**src/rtl/m72_cpu_bus_ctrl.sv**
```systemverilog
// M72 CPU bus controller: registers the V30 memory-cycle decode and arbitrates it onto the SDRAM CPU channel.
// Defining M72_CPU_BUS_HITCACHE_EN adds a one-entry read hit cache in front of the SDRAM channel.
module m72_cpu_bus_ctrl #(
    parameter logic [24:0] ROM_BASE       = 25'h0000000,
    parameter logic [24:0] RAM_BASE       = 25'h0100000,
    parameter int unsigned TIMEOUT_CYCLES = 255,
    parameter logic [15:0] UNMAPPED_DATA  = 16'hFFFF
) (
    input  logic        CLK_32M,
    input  logic        reset,
    input  logic [1:0]  memory_map,
    input  logic [19:0] cpu_addr,
    input  logic        cpu_mrq,
    input  logic        cpu_rd,
    input  logic        cpu_wr,
    input  logic [1:0]  cpu_be,
    input  logic [15:0] cpu_dout,
    output logic [15:0] cpu_din,
    output logic        cpu_ready,
    output logic [23:0] sdr_addr,
    output logic        sdr_req,
    output logic        sdr_we,
    output logic [1:0]  sdr_be,
    output logic [15:0] sdr_data,
    input  logic        sdr_ack,
    input  logic [15:0] sdr_q,
    output logic        ev_unmapped,
    output logic        ev_wprot,
    output logic        timeout_flag
);

    typedef enum logic [1:0] {IDLE, REQ, DONE} state_t;
    typedef enum logic [1:0] {RGN_NONE, RGN_ROM, RGN_RAM} region_t;

    localparam logic [15:0] TMO_LAST = 16'(TIMEOUT_CYCLES - 1);

    state_t      state;
    region_t     region;
    logic [23:0] offset;
    logic [23:0] dec_addr;
    logic [15:0] tmo_cnt;
    logic        acc_read;
    logic        acc_write;
    logic        cache_hit;
    logic [15:0] hit_data;
    logic        unused_addr_lsb;

    // Byte address bit 0 never reaches the word-addressed SDRAM; lanes come from cpu_be.
    assign unused_addr_lsb = cpu_addr[0];
    assign acc_read        = cpu_rd;
    assign acc_write       = cpu_wr & ~cpu_rd;

    always_comb begin
        region = RGN_NONE;
        offset = '0;
        case (memory_map)
            2'd0: begin
                if (cpu_addr[19:18] == 2'b00 || cpu_addr[19:16] == 4'hF) begin
                    region = RGN_ROM;
                    offset = {7'd0, cpu_addr[17:1]};
                end else if (cpu_addr[19:17] == 3'b010) begin
                    region = RGN_RAM;
                    offset = {8'd0, cpu_addr[16:1]};
                end
            end
            2'd1, 2'd2: begin
                if (!cpu_addr[19] || cpu_addr[19:16] == 4'hF) begin
                    region = RGN_ROM;
                    offset = {6'd0, cpu_addr[18:1]};
                end else if ((memory_map == 2'd1 && cpu_addr[19:16] == 4'hA) ||
                             (memory_map == 2'd2 && cpu_addr[19:17] == 3'b100)) begin
                    region = RGN_RAM;
                    offset = {8'd0, cpu_addr[16:1]};
                end
            end
            default: begin
                region = RGN_NONE;
                offset = '0;
            end
        endcase
    end

    // Bases are region-aligned, so OR-ing in the offset is the same as adding it.
    assign dec_addr = ((region == RGN_ROM) ? ROM_BASE[24:1] : RAM_BASE[24:1]) | offset;

`ifdef M72_CPU_BUS_HITCACHE_EN
    logic        cache_valid;
    logic [23:0] cache_tag;
    logic [15:0] cache_data;
    logic [1:0]  map_q;
    logic        map_stable;

    assign map_stable = (memory_map == map_q);
    assign cache_hit  = cache_valid && map_stable && (region != RGN_NONE) && (dec_addr == cache_tag);
    assign hit_data   = cache_data;

    // A map change wins over a same-cycle fill so a stale word can never survive a remap.
    always_ff @(posedge CLK_32M) begin
        map_q <= memory_map;
        if (reset) begin
            cache_valid <= 1'b0;
            cache_tag   <= '0;
            cache_data  <= '0;
        end else if (!map_stable) begin
            cache_valid <= 1'b0;
        end else if (state == IDLE && cpu_mrq && acc_write &&
                     region != RGN_NONE && dec_addr == cache_tag) begin
            cache_valid <= 1'b0;
        end else if (state == REQ && sdr_ack && !sdr_we) begin
            cache_valid <= 1'b1;
            cache_tag   <= sdr_addr;
            cache_data  <= sdr_q;
        end else if (state == REQ && !sdr_ack && tmo_cnt == TMO_LAST) begin
            cache_valid <= 1'b0;
        end
    end
`else
    assign cache_hit = 1'b0;
    assign hit_data  = UNMAPPED_DATA;
`endif

    always_ff @(posedge CLK_32M) begin
        if (reset) begin
            state        <= IDLE;
            tmo_cnt      <= '0;
            cpu_din      <= UNMAPPED_DATA;
            cpu_ready    <= 1'b0;
            sdr_addr     <= '0;
            sdr_req      <= 1'b0;
            sdr_we       <= 1'b0;
            sdr_be       <= '0;
            sdr_data     <= '0;
            ev_unmapped  <= 1'b0;
            ev_wprot     <= 1'b0;
            timeout_flag <= 1'b0;
        end else begin
            cpu_ready   <= 1'b0;
            ev_unmapped <= 1'b0;
            ev_wprot    <= 1'b0;
            case (state)
                IDLE: begin
                    if (cpu_mrq && (acc_read || acc_write)) begin
                        if (region == RGN_NONE) begin
                            cpu_ready   <= 1'b1;
                            ev_unmapped <= 1'b1;
                            if (acc_read) cpu_din <= UNMAPPED_DATA;
                        end else if (acc_write && region == RGN_ROM) begin
                            cpu_ready <= 1'b1;
                            ev_wprot  <= 1'b1;
                        end else if (acc_read && cache_hit) begin
                            cpu_ready <= 1'b1;
                            cpu_din   <= hit_data;
                        end else begin
                            state    <= REQ;
                            tmo_cnt  <= '0;
                            sdr_req  <= 1'b1;
                            sdr_addr <= dec_addr;
                            sdr_we   <= acc_write;
                            sdr_be   <= cpu_be;
                            sdr_data <= cpu_dout;
                        end
                    end
                end
                REQ: begin
                    // An ack on the final allowed cycle still completes normally.
                    if (sdr_ack) begin
                        sdr_req <= 1'b0;
                        if (!sdr_we) cpu_din <= sdr_q;
                        state <= DONE;
                    end else if (tmo_cnt == TMO_LAST) begin
                        sdr_req      <= 1'b0;
                        timeout_flag <= 1'b1;
                        cpu_din      <= UNMAPPED_DATA;
                        state        <= DONE;
                    end else begin
                        tmo_cnt <= tmo_cnt + 16'd1;
                    end
                end
                DONE: begin
                    cpu_ready <= 1'b1;
                    state     <= IDLE;
                end
                default: state <= IDLE;
            endcase
        end
    end

endmodule
```
**config.mk**
```make
export PLATFORM = asap7
export DESIGN_NAME = m72_cpu_bus_ctrl
export DESIGN_NICKNAME = d
export VERILOG_FILES = /design/src/rtl/m72_cpu_bus_ctrl.sv
export SDC_FILE = /design/constraint.sdc
export NUM_CORES = 1
export LEC_CHECK = 0
export BUFFER_PORTS_ARGS = -buffer_cell BUFx2_ASAP7_75t_R
export CORE_MARGIN = 1.2
export CORE_UTILIZATION = 53
export CORNER = TC
export CTS_CLUSTER_DIAMETER = 15
export DETAILED_ROUTE_END_ITERATION = 12
export GPL_TIMING_DRIVEN = 0
export HOLD_SLACK_MARGIN = 12.0
export PLACE_DENSITY = 0.81
export SYNTH_ARGS = -nofsm -noshare
export SYNTH_HDL_FRONTEND = slang
export SYNTH_SLANG_ARGS = --single-unit
```
**constraint.sdc**
```tcl
# times in ps, capacitances in fF
create_clock -name CLK_32M -period 430 [get_ports CLK_32M]
set_input_delay 43 -clock CLK_32M [delete_from_list [all_inputs] [get_ports CLK_32M]]
set_output_delay 43 -clock CLK_32M [all_outputs]
set_load 2 [all_outputs]
```
==> results of run 1 <==
[path summary, 6_finish.rpt]
check                            start                         to  slack [ps]  depth (start not counted)
min                          sdr_q[13]   cpu_din[13]$_SDFFE_PP1P_          19                          3
min reg2reg  sdr_addr[19]$_SDFFE_PP0P_  sdr_addr[19]$_SDFFE_PP0P_          59                          1
max reg2reg    tmo_cnt[2]$_SDFFE_PP0P_   tmo_cnt[15]$_SDFFE_PP0P_         100                          6
max            tmo_cnt[2]$_SDFFE_PP0P_   tmo_cnt[15]$_SDFFE_PP0P_         100                          6
[metal layers]
metal	part of all wire [%]	GRT usage [%]	vias up	routed length [microns]
M1	-	-	1925	-
M2	36	22.5	2541	498
M3	48	20.2	364	665
M4	10	2.26	93	139
M5	6.2	5.13	0	86
M6	0	0	0	0
M7	0	0	-	0
[metrics by stage]
step	cells	util, %	worst slack, ps	total power [mW]
floorplan	468	-	122	0.299
global placement	660	65.9	111	0.325
detailed placement	660	65.9	106	0.326
CTS	710	69.8	102	0.449
global route	714	70.1	91.8	0.462
finish	714	70.1	99.5	0.450
[cell families (layout without fill, tap and decap cells)]
logic type,Yosys count,after routing,synth area share (%)
compound gates,120,120,22.9
xor+xnor,2,2,0.567
buf+inv,116,288,11.7
flops,77,77,39.7
other cells,1,5,0.0773
simple gates,148,148,25.1
[sequential cells by signal, indices dropped and copies added, names as in the netlist]
| signal | count |
|---|---|
| cpu_din | 16 |
| cpu_ready | 1 |
| ev_unmapped | 1 |
| ev_wprot | 1 |
| sdr_addr | 19 |
| sdr_be | 2 |
| sdr_data | 16 |
| sdr_req | 1 |
| sdr_we | 1 |
| state | 2 |
| timeout_flag | 1 |
| tmo_cnt | 16 |
[Yosys cell counts, drive strengths merged]
cell	n	share of area [%]
OA21	26	4.7
AOI211	5	1.5
NOR2	26	4.1
OR3	7	1.1
AOI221	3	1.1
AND5	4	0.82
OR4	28	5.1
AO21	48	7.5
AO32	1	0.21
BUF	37	5.5
NAND3	1	0.28
OR2	6	0.93
OR5	4	0.82
AND2	6	0.93
AOI21	3	0.62
NAND2	31	4.9
INV	79	6.2
XNOR2	1	0.28
AO221	1	0.28
OA211	25	5.2
OAI21	7	1.4
AND3	10	1.5
OA221	1	0.41
AND4	25	4.6
DFFHQN	77	40
XOR2	1	0.28
TIELO	1	0.077
[where the power goes]
group	internal (mW)	switching, mW
combinational	0.0457	0.0521
clock	0.0528	0.0728
sequential	0.222	0.00406
[worst max-delay path: stages (launching register included)]
cell and delay [ps]:
DFFHQNx1 76, OR4x2 64, OR3x1 42, OR4x1 45
OR5x1 51, NAND2x1 15, AO221x2 23
[repair_timing]
action | 4_1_cts | 5_1_grt
hold buffers | 34 | 4
hold endpoints to repair | 34 | 4
setup endpoints to repair | 0 | 0
setup buffers | 0 | 0
[final cells by class]
class / count / area [sq um] / share of cell area [%]
buffer: 37 / 3.13 / 4.36
clock buffer: 14 / 1.37 / 1.91
clock inverter: 2 / 0.146 / 0.203
inverter: 79 / 3.48 / 4.85
multi-input combinational: 270 / 27.5 / 38.3
sequential: 77 / 22.5 / 31.3
tap: 74 / 2.16 / 3.00
tie: 5 / 0.219 / 0.305
timing repair buffer: 156 / 11.4 / 15.8
==> metrics.log, run 1 <==
[metrics] Total Die Area: around 160 sq um
[metrics] post-layout minimum cycle time: 330 ps
[metrics] TritonCTS buffer count: 9
[metrics] leading cell types in the layout, fill and taps excluded: BUFx2, INVx1, DFFHQNx1
[metrics] cell at the root of the clock tree: BUFx2
[metrics] DR iter-0 viols: 103
[metrics] Tightest Hold Check Type: input port to register
[metrics] area grow syn2layout: 26.9%
[metrics] CP Data Arrival Time: 385 ps
[metrics] all-layer global routing usage: around 10%
[metrics] number of endpoints with negative hold slack in the final report: 0
[metrics] power density over the cells: approximately 6300 mW/mm^2
[metrics] Netlist Area Pre-Place: 56.6 sq um
[metrics] Cell Rows: 37
[metrics] post-synthesis sequential element count: 77
[metrics] total number of clock tree sinks: 77
[metrics] number of detailed-routing iterations run before antenna repair: 4
[metrics] die width: 12.7 microns
[metrics] # fillers: 535
[metrics] proportion of synthesized chip area in sequential cells: 39.7%
[metrics] gate count after technology mapping: 464
[metrics] clock latency on the worst-skew pair: 67 ps
[metrics] Via-to-Cell Ratio: 6.89
[metrics] first-pass GRT wire length: 2180 microns
[metrics] critical path endpoint category: register
[metrics] Clk pin slew, worst setup/hold paths: 39 ps
[metrics] critical path type: register to register
[metrics] leakage power summed over all cells: 67.8 nW
[metrics] area of the core: 102 sq um
[metrics] required time at the endpoint of the critical path: 484 ps
[metrics] setup skew after layout: 7.38 ps
[metrics] count of input and output buffers: 118
[metrics] gr ovfl total: 0
[metrics] Fmax achieved: 3030 MHz
[metrics] number of endpoints failing setup at the final stage: 0
[metrics] routed wire length per instance: 1.95 microns
[metrics] RSZ-0062 raised after global routing: no
[metrics] hold slack final: roughly 19 ps
[metrics] Placed Instance Area: 67.5 sq um
[metrics] commonest non-fill, non-tap cell in the layout: BUFx2
[metrics] CTS HTree Levels: 3
[metrics] number of instances resized during post-cts repair: 0
[metrics] finished layout cell area: a little over 70 sq um
[metrics] ratio of cells with drive above 1 in the final layout: around 45%
[metrics] largest driver fanout on the critical path: 7
[metrics] share of the cycle needed by the critical path after routing: about 77%
[metrics] placed wire-length estimate: 1030 microns
[metrics] number of top-level pins: 126
[metrics] Worst IR Drop VDD: 3.36 mV
[metrics] final routed wirelength across all metal layers: ~1400 microns
[metrics] final antenna-violating net count: 0
[metrics] status: complete, no violations
[metrics] routed via count: 4923
[metrics] via count of the first global-routing pass: roughly 4700
[metrics] starting utilization of the core area: 55.2%
[metrics] last weighted congestion value of the routability-driven placer: 0.588
[metrics] clock tree from TritonCTS: done
[metrics] Slew Limit Fails: 0
[metrics] library cells used by synthesis: 36
[metrics] number of diodes added for antenna fixing: 0
[metrics] kind of start point of the critical path: register
[metrics] pin count of the biggest net entering global routing: 13
[metrics] accumulated negative setup slack: 0 ps
[metrics] slew at the pin closest to its max-slew limit: 69.3 ps
[metrics] max-cap viol count: 0
[metrics] mean area per synthesized cell: about 0.12 sq um
[metrics] DRC: 0
[metrics] yosys warns: 1
[metrics] Die Ht: about 13 microns
[metrics] CTS Buffer Depth: 2
[metrics] total number of nets in the final design: 697
[metrics] worst slew margin relative to its limit: around four fifths
Note: power is estimated with default switching activity, not from simulation.
==> inputs of run 2 (changes only) <==
ABC_AREA = 1   (was not set)
CORE_UTILIZATION = 49   (was 53)
PLACE_DENSITY = 0.78   (was 0.81)
clock period = 297 ps   (was 430 ps; I/O delays follow)
==> metrics.log, run 2 <==
[metrics] placed wire-length estimate: 997 microns
[metrics] worst setup path endpoint: tmo_cnt[15]$_SDFFE_PP0P_
[metrics] number of endpoints with negative hold slack in the final report: 0
[metrics] leading cell types in the layout, fill and taps excluded: BUFx2, INVx1, OAI21x1
[metrics] commonest non-fill, non-tap cell in the layout: BUFx2
[metrics] count of input and output buffers: 118
[metrics] DRC: 0
[metrics] critical path type: register to register
[metrics] number of diodes added for antenna fixing: 0
[metrics] total number of clock tree sinks: 77
[metrics] mean area per synthesized cell: 0.126 sq um
[metrics] Clk pin slew, worst setup/hold paths: 26 ps
[metrics] yosys warns: 1
[metrics] end of the worst register-to-register path: tmo_cnt[15]$_SDFFE_PP0P_
[metrics] starting utilization of the core area: approximately half
[metrics] max-cap viol count: 0
[metrics] share of flip-flops with an asynchronous set or reset after synthesis: 0%
[metrics] CTS HTree Levels: 3
[metrics] most frequent cell after synthesis: INVx1
[metrics] Biggest register: sdr_addr
[metrics] last weighted congestion value of the routability-driven placer: around 0.56
[metrics] leading register cell type out of synthesis: DFFHQNx1
[metrics] CP Data Arrival Time: 344 ps
[metrics] all-layer global routing usage: 8.84%
[metrics] Tightest Hold Check Type: input port to register
[metrics] clock tree from TritonCTS: done
[metrics] critical path endpoint category: register
[metrics] routed via count: 4958
[metrics] final routed wirelength across all metal layers: roughly 1400 microns
[metrics] share of the cycle needed by the critical path after routing: 98.2%
[metrics] TritonCTS buffer count: 9
[metrics] first-pass GRT wire length: 2230 microns
[metrics] Worst setup startpoint: tmo_cnt[2]$_SDFFE_PP0P_
[metrics] kind of start point of the critical path: register
[metrics] area grow syn2layout: 31.6%
[metrics] ratio of cells with drive above 1 in the final layout: 41.0%
[metrics] pin count of the biggest net entering global routing: 14
[metrics] Cell Rows: 41
[metrics] Placed Instance Area: 74.5 sq um
[metrics] clock latency on the worst-skew pair: 65 ps
[metrics] slew at the pin closest to its max-slew limit: 69.4 ps
[metrics] status: complete, no violations
[metrics] setup skew after layout: 4.29 ps
[metrics] leakage power summed over all cells: 72.8 nW
[metrics] area of the core: 125 sq um
[metrics] CTS Buffer Depth: 2
[metrics] total number of nets in the final design: 781
[metrics] cell type with the largest total area after synthesis: DFFHQNx1
[metrics] post-synth top area share: between 30% and 40%
[metrics] DR iter-0 viols: 48
[metrics] gate count after technology mapping: 501
[metrics] routed wire length per instance: 1.68 microns
[metrics] Fmax achieved: about 3400 MHz
[metrics] Netlist Area Pre-Place: 63.3 sq um
[metrics] number of endpoints failing setup at the final stage: 0
[metrics] die width: 13.8 microns
[metrics] Die Ht: 13.8 microns
[metrics] cells on worst reg2reg path: 10
[metrics] top cells by area, synth: DFFHQNx1, OAI21x1, AOI21x1
[metrics] max reg flops: 19
[metrics] Worst IR Drop VDD: 6.84 mV
[metrics] cell at the root of the clock tree: BUFx4
[metrics] gr ovfl total: 0
[metrics] number of top-level pins: 126
[metrics] largest driver fanout on the critical path: 6
[metrics] finished layout cell area: 83.3 sq um
[metrics] utilization of the core after routing: 66.7%
[metrics] final antenna-violating net count: 0
[metrics] library cells used by synthesis: 27
[metrics] proportion of synthesized chip area in sequential cells: 35.5%
[metrics] Slew Limit Fails: 0
[metrics] startpoint of the worst-slack reg-to-reg timing path: tmo_cnt[2]$_SDFFE_PP0P_
[metrics] Total Die Area: 189 sq um
[metrics] via count of the first global-routing pass: around 4800
[metrics] post-layout minimum cycle time: 292 ps
[metrics] setup slack, reg-to-reg: 5 ps
[metrics] number of detailed-routing iterations run before antenna repair: 4
[metrics] power density over the cells: 9630 mW/mm^2
[metrics] RSZ-0062 raised after global routing: yes
[metrics] required time at the endpoint of the critical path: 350 ps
[metrics] most common library cells after synthesis: INVx1, DFFHQNx1, OAI21x1
[metrics] post-synthesis sequential element count: between 70 and 80
[metrics] Via-to-Cell Ratio: just over 6
[metrics] worst slew margin relative to its limit: 78.3%
## run 2: cell types whose count changed in the layout (fill, tap and decap cells not counted), moves of 11 or more
cell     before  now
OAI21x1       7   77
AOI21x1       3   52
AO21x1       46    7
NAND3x1       1   34
OR4x1        27    0
OA211x2      25    0
AND4x1       22    4
BUFx2       189  207
OA21x2       26   11
BUFx4         0   12
BUFx3         9   20
INVx1        78   89
## run 2: critical path, stage by stage (launching register included)
cell	delay, ps
DFFHQNx1	69
NOR2x2	25
NAND3x1	18
NOR2x1	20
INVx1	15
OAI21x1	18
NOR2x1	29
NOR2x2	25
BUFx6f	26
AND2x4	19
NOR2x1	10
## run 2: per-layer routing
metal  up-vias  GRT usage, %  wire length (microns)
M7           -             0                      0
M6           0             0                      0
M5           0          4.57                     91
M4          93          2.66                    112
M3         270          17.5                    648
M2        2562          18.7                    500
M1        2033             -                      -
## run 2: timing repair
item	CTS	global route
setup endpoints to repair	33	27
setup buffers	7	6
pin swaps	3	6
gates resized for setup	7	8
hold buffers	71	0
gates cloned	0	1
hold endpoints to repair	39	0
## run 2: how the worst min path moves through the flow
stage	start	end	slack [ps]	depth (start not counted)
5_1_grt	sdr_q[15]	cpu_din[15]$_SDFFE_PP1P_	14	4
3_5_place_dp	sdr_be[0]$_SDFFE_PP0P_	sdr_be[0]$_SDFFE_PP0P_	53	1
3_3_place_gp	sdr_we$_SDFFE_PP0P_	sdr_we$_SDFFE_PP0P_	52	1
4_1_cts	cpu_dout[9]	sdr_data[9]$_SDFFE_PP0P_	15	5
2_1_floorplan	cpu_be[1]	sdr_be[1]$_SDFFE_PP0P_	37	2
6_report	cpu_dout[9]	sdr_data[9]$_SDFFE_PP0P_	17	5
## run 2: per-stage QoR
step           instances  hold slack [ps]  power, mW  worst slack, ps  setup TNS (ps)
5_1_grt              806             13.5      0.827            -4.04           -15.0
3_5_place_dp         705             53.1      0.576            -28.5            -504
4_1_cts              799             14.6      0.799            -1.20           -2.13
3_3_place_gp         705             52.4      0.573            -24.5            -380
2_1_floorplan        505             36.7      0.522             1.73               0
6_report             806             16.6      0.802             5.48               0
## run 2: kinds of logic after synthesis
kind of cell / share of synthesized area (%)
XOR/XNOR: 1.01
flip-flops: 35.5
buffers and inverters: 11.2
other: 0.0691
AO/OA/AOI/OAI: 27.1
AND/OR/NAND/NOR: 25.2
## run 2: report_power, final
| part | total (mW) | switching (mW) | internal [mW] |
|---|---|---|---|
| logic | 0.231 | 0.132 | 0.0991 |
| registers | 0.356 | 0.0150 | 0.341 |
| clock network | 0.215 | 0.114 | 0.101 |
## run 2: area by class of cell
type / instances / area, sq um
sequential: 77 / 22.5
tap: 82 / 2.39
multi-input combinational: 296 / 34.1
clock inverter: 3 / 0.292
clock buffer: 13 / 1.56
tie: 5 / 0.219
fill: 606 / 41.6
inverter: 94 / 4.20
timing repair buffer: 203 / 15.0
buffer: 33 / 3.12
==> inputs of run 3 (changes only) <==
CORE_UTILIZATION = 50   (was 49)
CTS_BUF_LIST = BUFx2_ASAP7_75t_R BUFx4_ASAP7_75t_R BUFx8_ASAP7_75t_R   (was not set)
PLACE_DENSITY = 0.79   (was 0.78)
==> metrics.log, run 3 (synthesis results as in run 2) <==
[metrics] cells on worst reg2reg path: 10
[metrics] final antenna-violating net count: 0
[metrics] stage delay of the slowest cell on the critical path: 63 ps
[metrics] largest driver fanout on the critical path: 6
[metrics] DR iter-0 viols: 75
[metrics] setup skew after layout: ~4.5 ps
[metrics] die width: roughly 14 microns
[metrics] power density over the cells: 9400 mW/mm^2
[metrics] area grow syn2layout: 31.8%
[metrics] worst setup path endpoint: tmo_cnt[11]$_SDFFE_PP0P_
[metrics] total number of nets in the final design: 782
[metrics] Via-to-Cell Ratio: between 6 and 7
[metrics] Biggest register: sdr_addr
[metrics] startpoint of the worst-slack reg-to-reg timing path: tmo_cnt[1]$_SDFFE_PP0P_
[metrics] clock latency on the worst-skew pair: 65 ps
[metrics] Total Die Area: 186 sq um
[metrics] starting utilization of the core area: 51.1%
[metrics] area of the core: around 120 sq um
[metrics] Fmax achieved: 3400 MHz
[metrics] post-route total power: slightly below 0.8 mW
[metrics] leakage power summed over all cells: approximately 73 nW
[metrics] critical path type: register to register
[metrics] Tightest Hold Check Type: input port to register
[metrics] RSZ-0062 raised after global routing: yes
[metrics] # fillers: 592
[metrics] cell at the root of the clock tree: BUFx4
[metrics] Cell Rows: 41
[metrics] critical path endpoint category: register
[metrics] Worst setup startpoint: tmo_cnt[1]$_SDFFE_PP0P_
[metrics] utilization of the core after routing: 67.4%
[metrics] pre-CTS setup slack: -23.0 ps
[metrics] pin count of the biggest net entering global routing: 16
[metrics] number of detailed-routing iterations run before antenna repair: 4
[metrics] kind of start point of the critical path: register
[metrics] placed wire-length estimate: 988 microns
[metrics] ratio of cells with drive above 1 in the final layout: roughly two fifths
[metrics] CTS Buffer Depth: 2
[metrics] finished layout cell area: approximately 83 sq um
[metrics] gr ovfl total: 0
[metrics] max reg flops: 19
[metrics] worst slew margin relative to its limit: 79.0%
[metrics] Die Ht: 13.7 microns
[metrics] number of diodes added for antenna fixing: 0
[metrics] leading cell types in the layout, fill and taps excluded: BUFx2, INVx1, OAI21x1, DFFHQNx1, AOI21x1
[metrics] via count of the first global-routing pass: 5017
[metrics] end of the worst register-to-register path: tmo_cnt[11]$_SDFFE_PP0P_
[metrics] number of endpoints with negative hold slack in the final report: 0
[metrics] ordered list of cells on the worst path: BUFx3 > NOR2x2 > NAND2x2 > NOR2x1 > NAND2x2 > INVx1 > AO21x1 > AOI21x1 > OAI21x1 > AOI21x1
[metrics] final routed wirelength across all metal layers: ~1400 microns
[metrics] dpl cells: 705
[metrics] share of the cycle needed by the critical path after routing: 99.0%
[metrics] status: complete, no violations
[metrics] total number of clock tree sinks: 77
[metrics] hold slack final: 15.5 ps
[metrics] final worst-path setup slack: 2.96 ps
[metrics] first-pass GRT wire length: 2220 microns
[metrics] post-layout minimum cycle time: 294 ps
[metrics] required time at the endpoint of the critical path: 348 ps
[metrics] slew at the pin closest to its max-slew limit: 67.0 ps
[metrics] total routed wire length on the M2 layer: 479 microns
[metrics] Placed Instance Area: 74.5 sq um
[metrics] number of top-level pins: 126
[metrics] filler-free cell count of the finished design: 807
[metrics] TritonCTS buffer count: 9
[metrics] Bufs and invs on worst path: 2
[metrics] routed wire length per instance: 1.68 microns
[metrics] accumulated negative setup slack: 0 ps
[metrics] max-cap viol count: 0
[metrics] kind of cell with the highest combined delay on the critical path: simple AND/OR/NAND/NOR gates
[metrics] Clk pin slew, worst setup/hold paths: 28 ps
[metrics] CTS HTree Levels: 3
[metrics] clock tree from TritonCTS: done
[metrics] number of endpoints failing setup at the final stage: 0
[metrics] CP Data Arrival Time: ~340 ps
[metrics] all-layer global routing usage: 9.21%
[metrics] M3 wire length: 674 microns
[metrics] M4 routed WL: 121 microns
[metrics] Slew Limit Fails: 0
[metrics] setup slack, reg-to-reg: 3 ps
[metrics] Worst IR Drop VDD: 6.92 mV
[metrics] depth of the critical timing path with buffers and inverters included: 10
[metrics] routed via count: 5020
[metrics] last weighted congestion value of the routability-driven placer: 0.564
[metrics] count of input and output buffers: around 120
[metrics] commonest non-fill, non-tap cell in the layout: BUFx2
[metrics] highest-delay cell along the critical path: DFFHQNx1
[metrics] DRC: 0
==> run 3: area by class of cell <==
cell class	instances	area, sq um	area share (%)
clock buffer	9	0.919	1.10
clock inverter	7	0.933	1.12
tie	5	0.219	0.262
sequential	77	22.5	26.9
timing repair buffer	204	15.1	18.1
buffer	33	3.12	3.74
inverter	94	4.18	5.02
multi-input combinational	296	34.1	40.9
tap	82	2.39	2.87
==> run 3: layer usage <==
layer	share of wire, %	global-route usage, %
M2	35	19.0
M3	50	19.3
M4	8.9	2.87
M5	5.8	3.65
M6	0	0
M7	0	0
==> run 3: worst min-delay path by stage <==
| stage | end | cells past startpoint | from |
|---|---|---|---|
| floorplan | sdr_be[1]$_SDFFE_PP0P_ | 2 | cpu_be[1] |
| global placement | sdr_addr[4]$_SDFFE_PP0P_ | 1 | sdr_addr[4]$_SDFFE_PP0P_ |
| detailed placement | sdr_data[13]$_SDFFE_PP0P_ | 1 | sdr_data[13]$_SDFFE_PP0P_ |
| CTS | sdr_data[3]$_SDFFE_PP0P_ | 5 | cpu_dout[3] |
| global route | sdr_be[1]$_SDFFE_PP0P_ | 5 | cpu_be[1] |
| finish | sdr_be[1]$_SDFFE_PP0P_ | 5 | cpu_be[1] |
==> run 3: timing repair <==
action / 4_1_cts / 5_1_grt
setup buffers: 10 / 4
hold endpoints to repair: 39 / 0
resized for setup: 5 / 9
hold buffers: 71 / 0
pin swaps: 3 / 4
setup endpoints to repair: 33 / 25
cloned: 0 / 1
==> run 3: worst reg2reg max path: stages (launching register included) <==
cell	delay, ps
DFFHQNx1	63
BUFx3	25
NOR2x2	16
NAND2x2	26
NOR2x1	29
NAND2x2	28
INVx1	20
AO21x1	27
AOI21x1	16
OAI21x1	14
AOI21x1	13
==> run 3: power by group <==
part / internal (mW) / leakage (nW) / switching (mW)
clock: 0.0697 / 1.97 / 0.127
combinational: 0.0993 / 53.8 / 0.133
sequential: 0.341 / 17.0 / 0.0148
total: 0.510 / 72.8 / 0.274
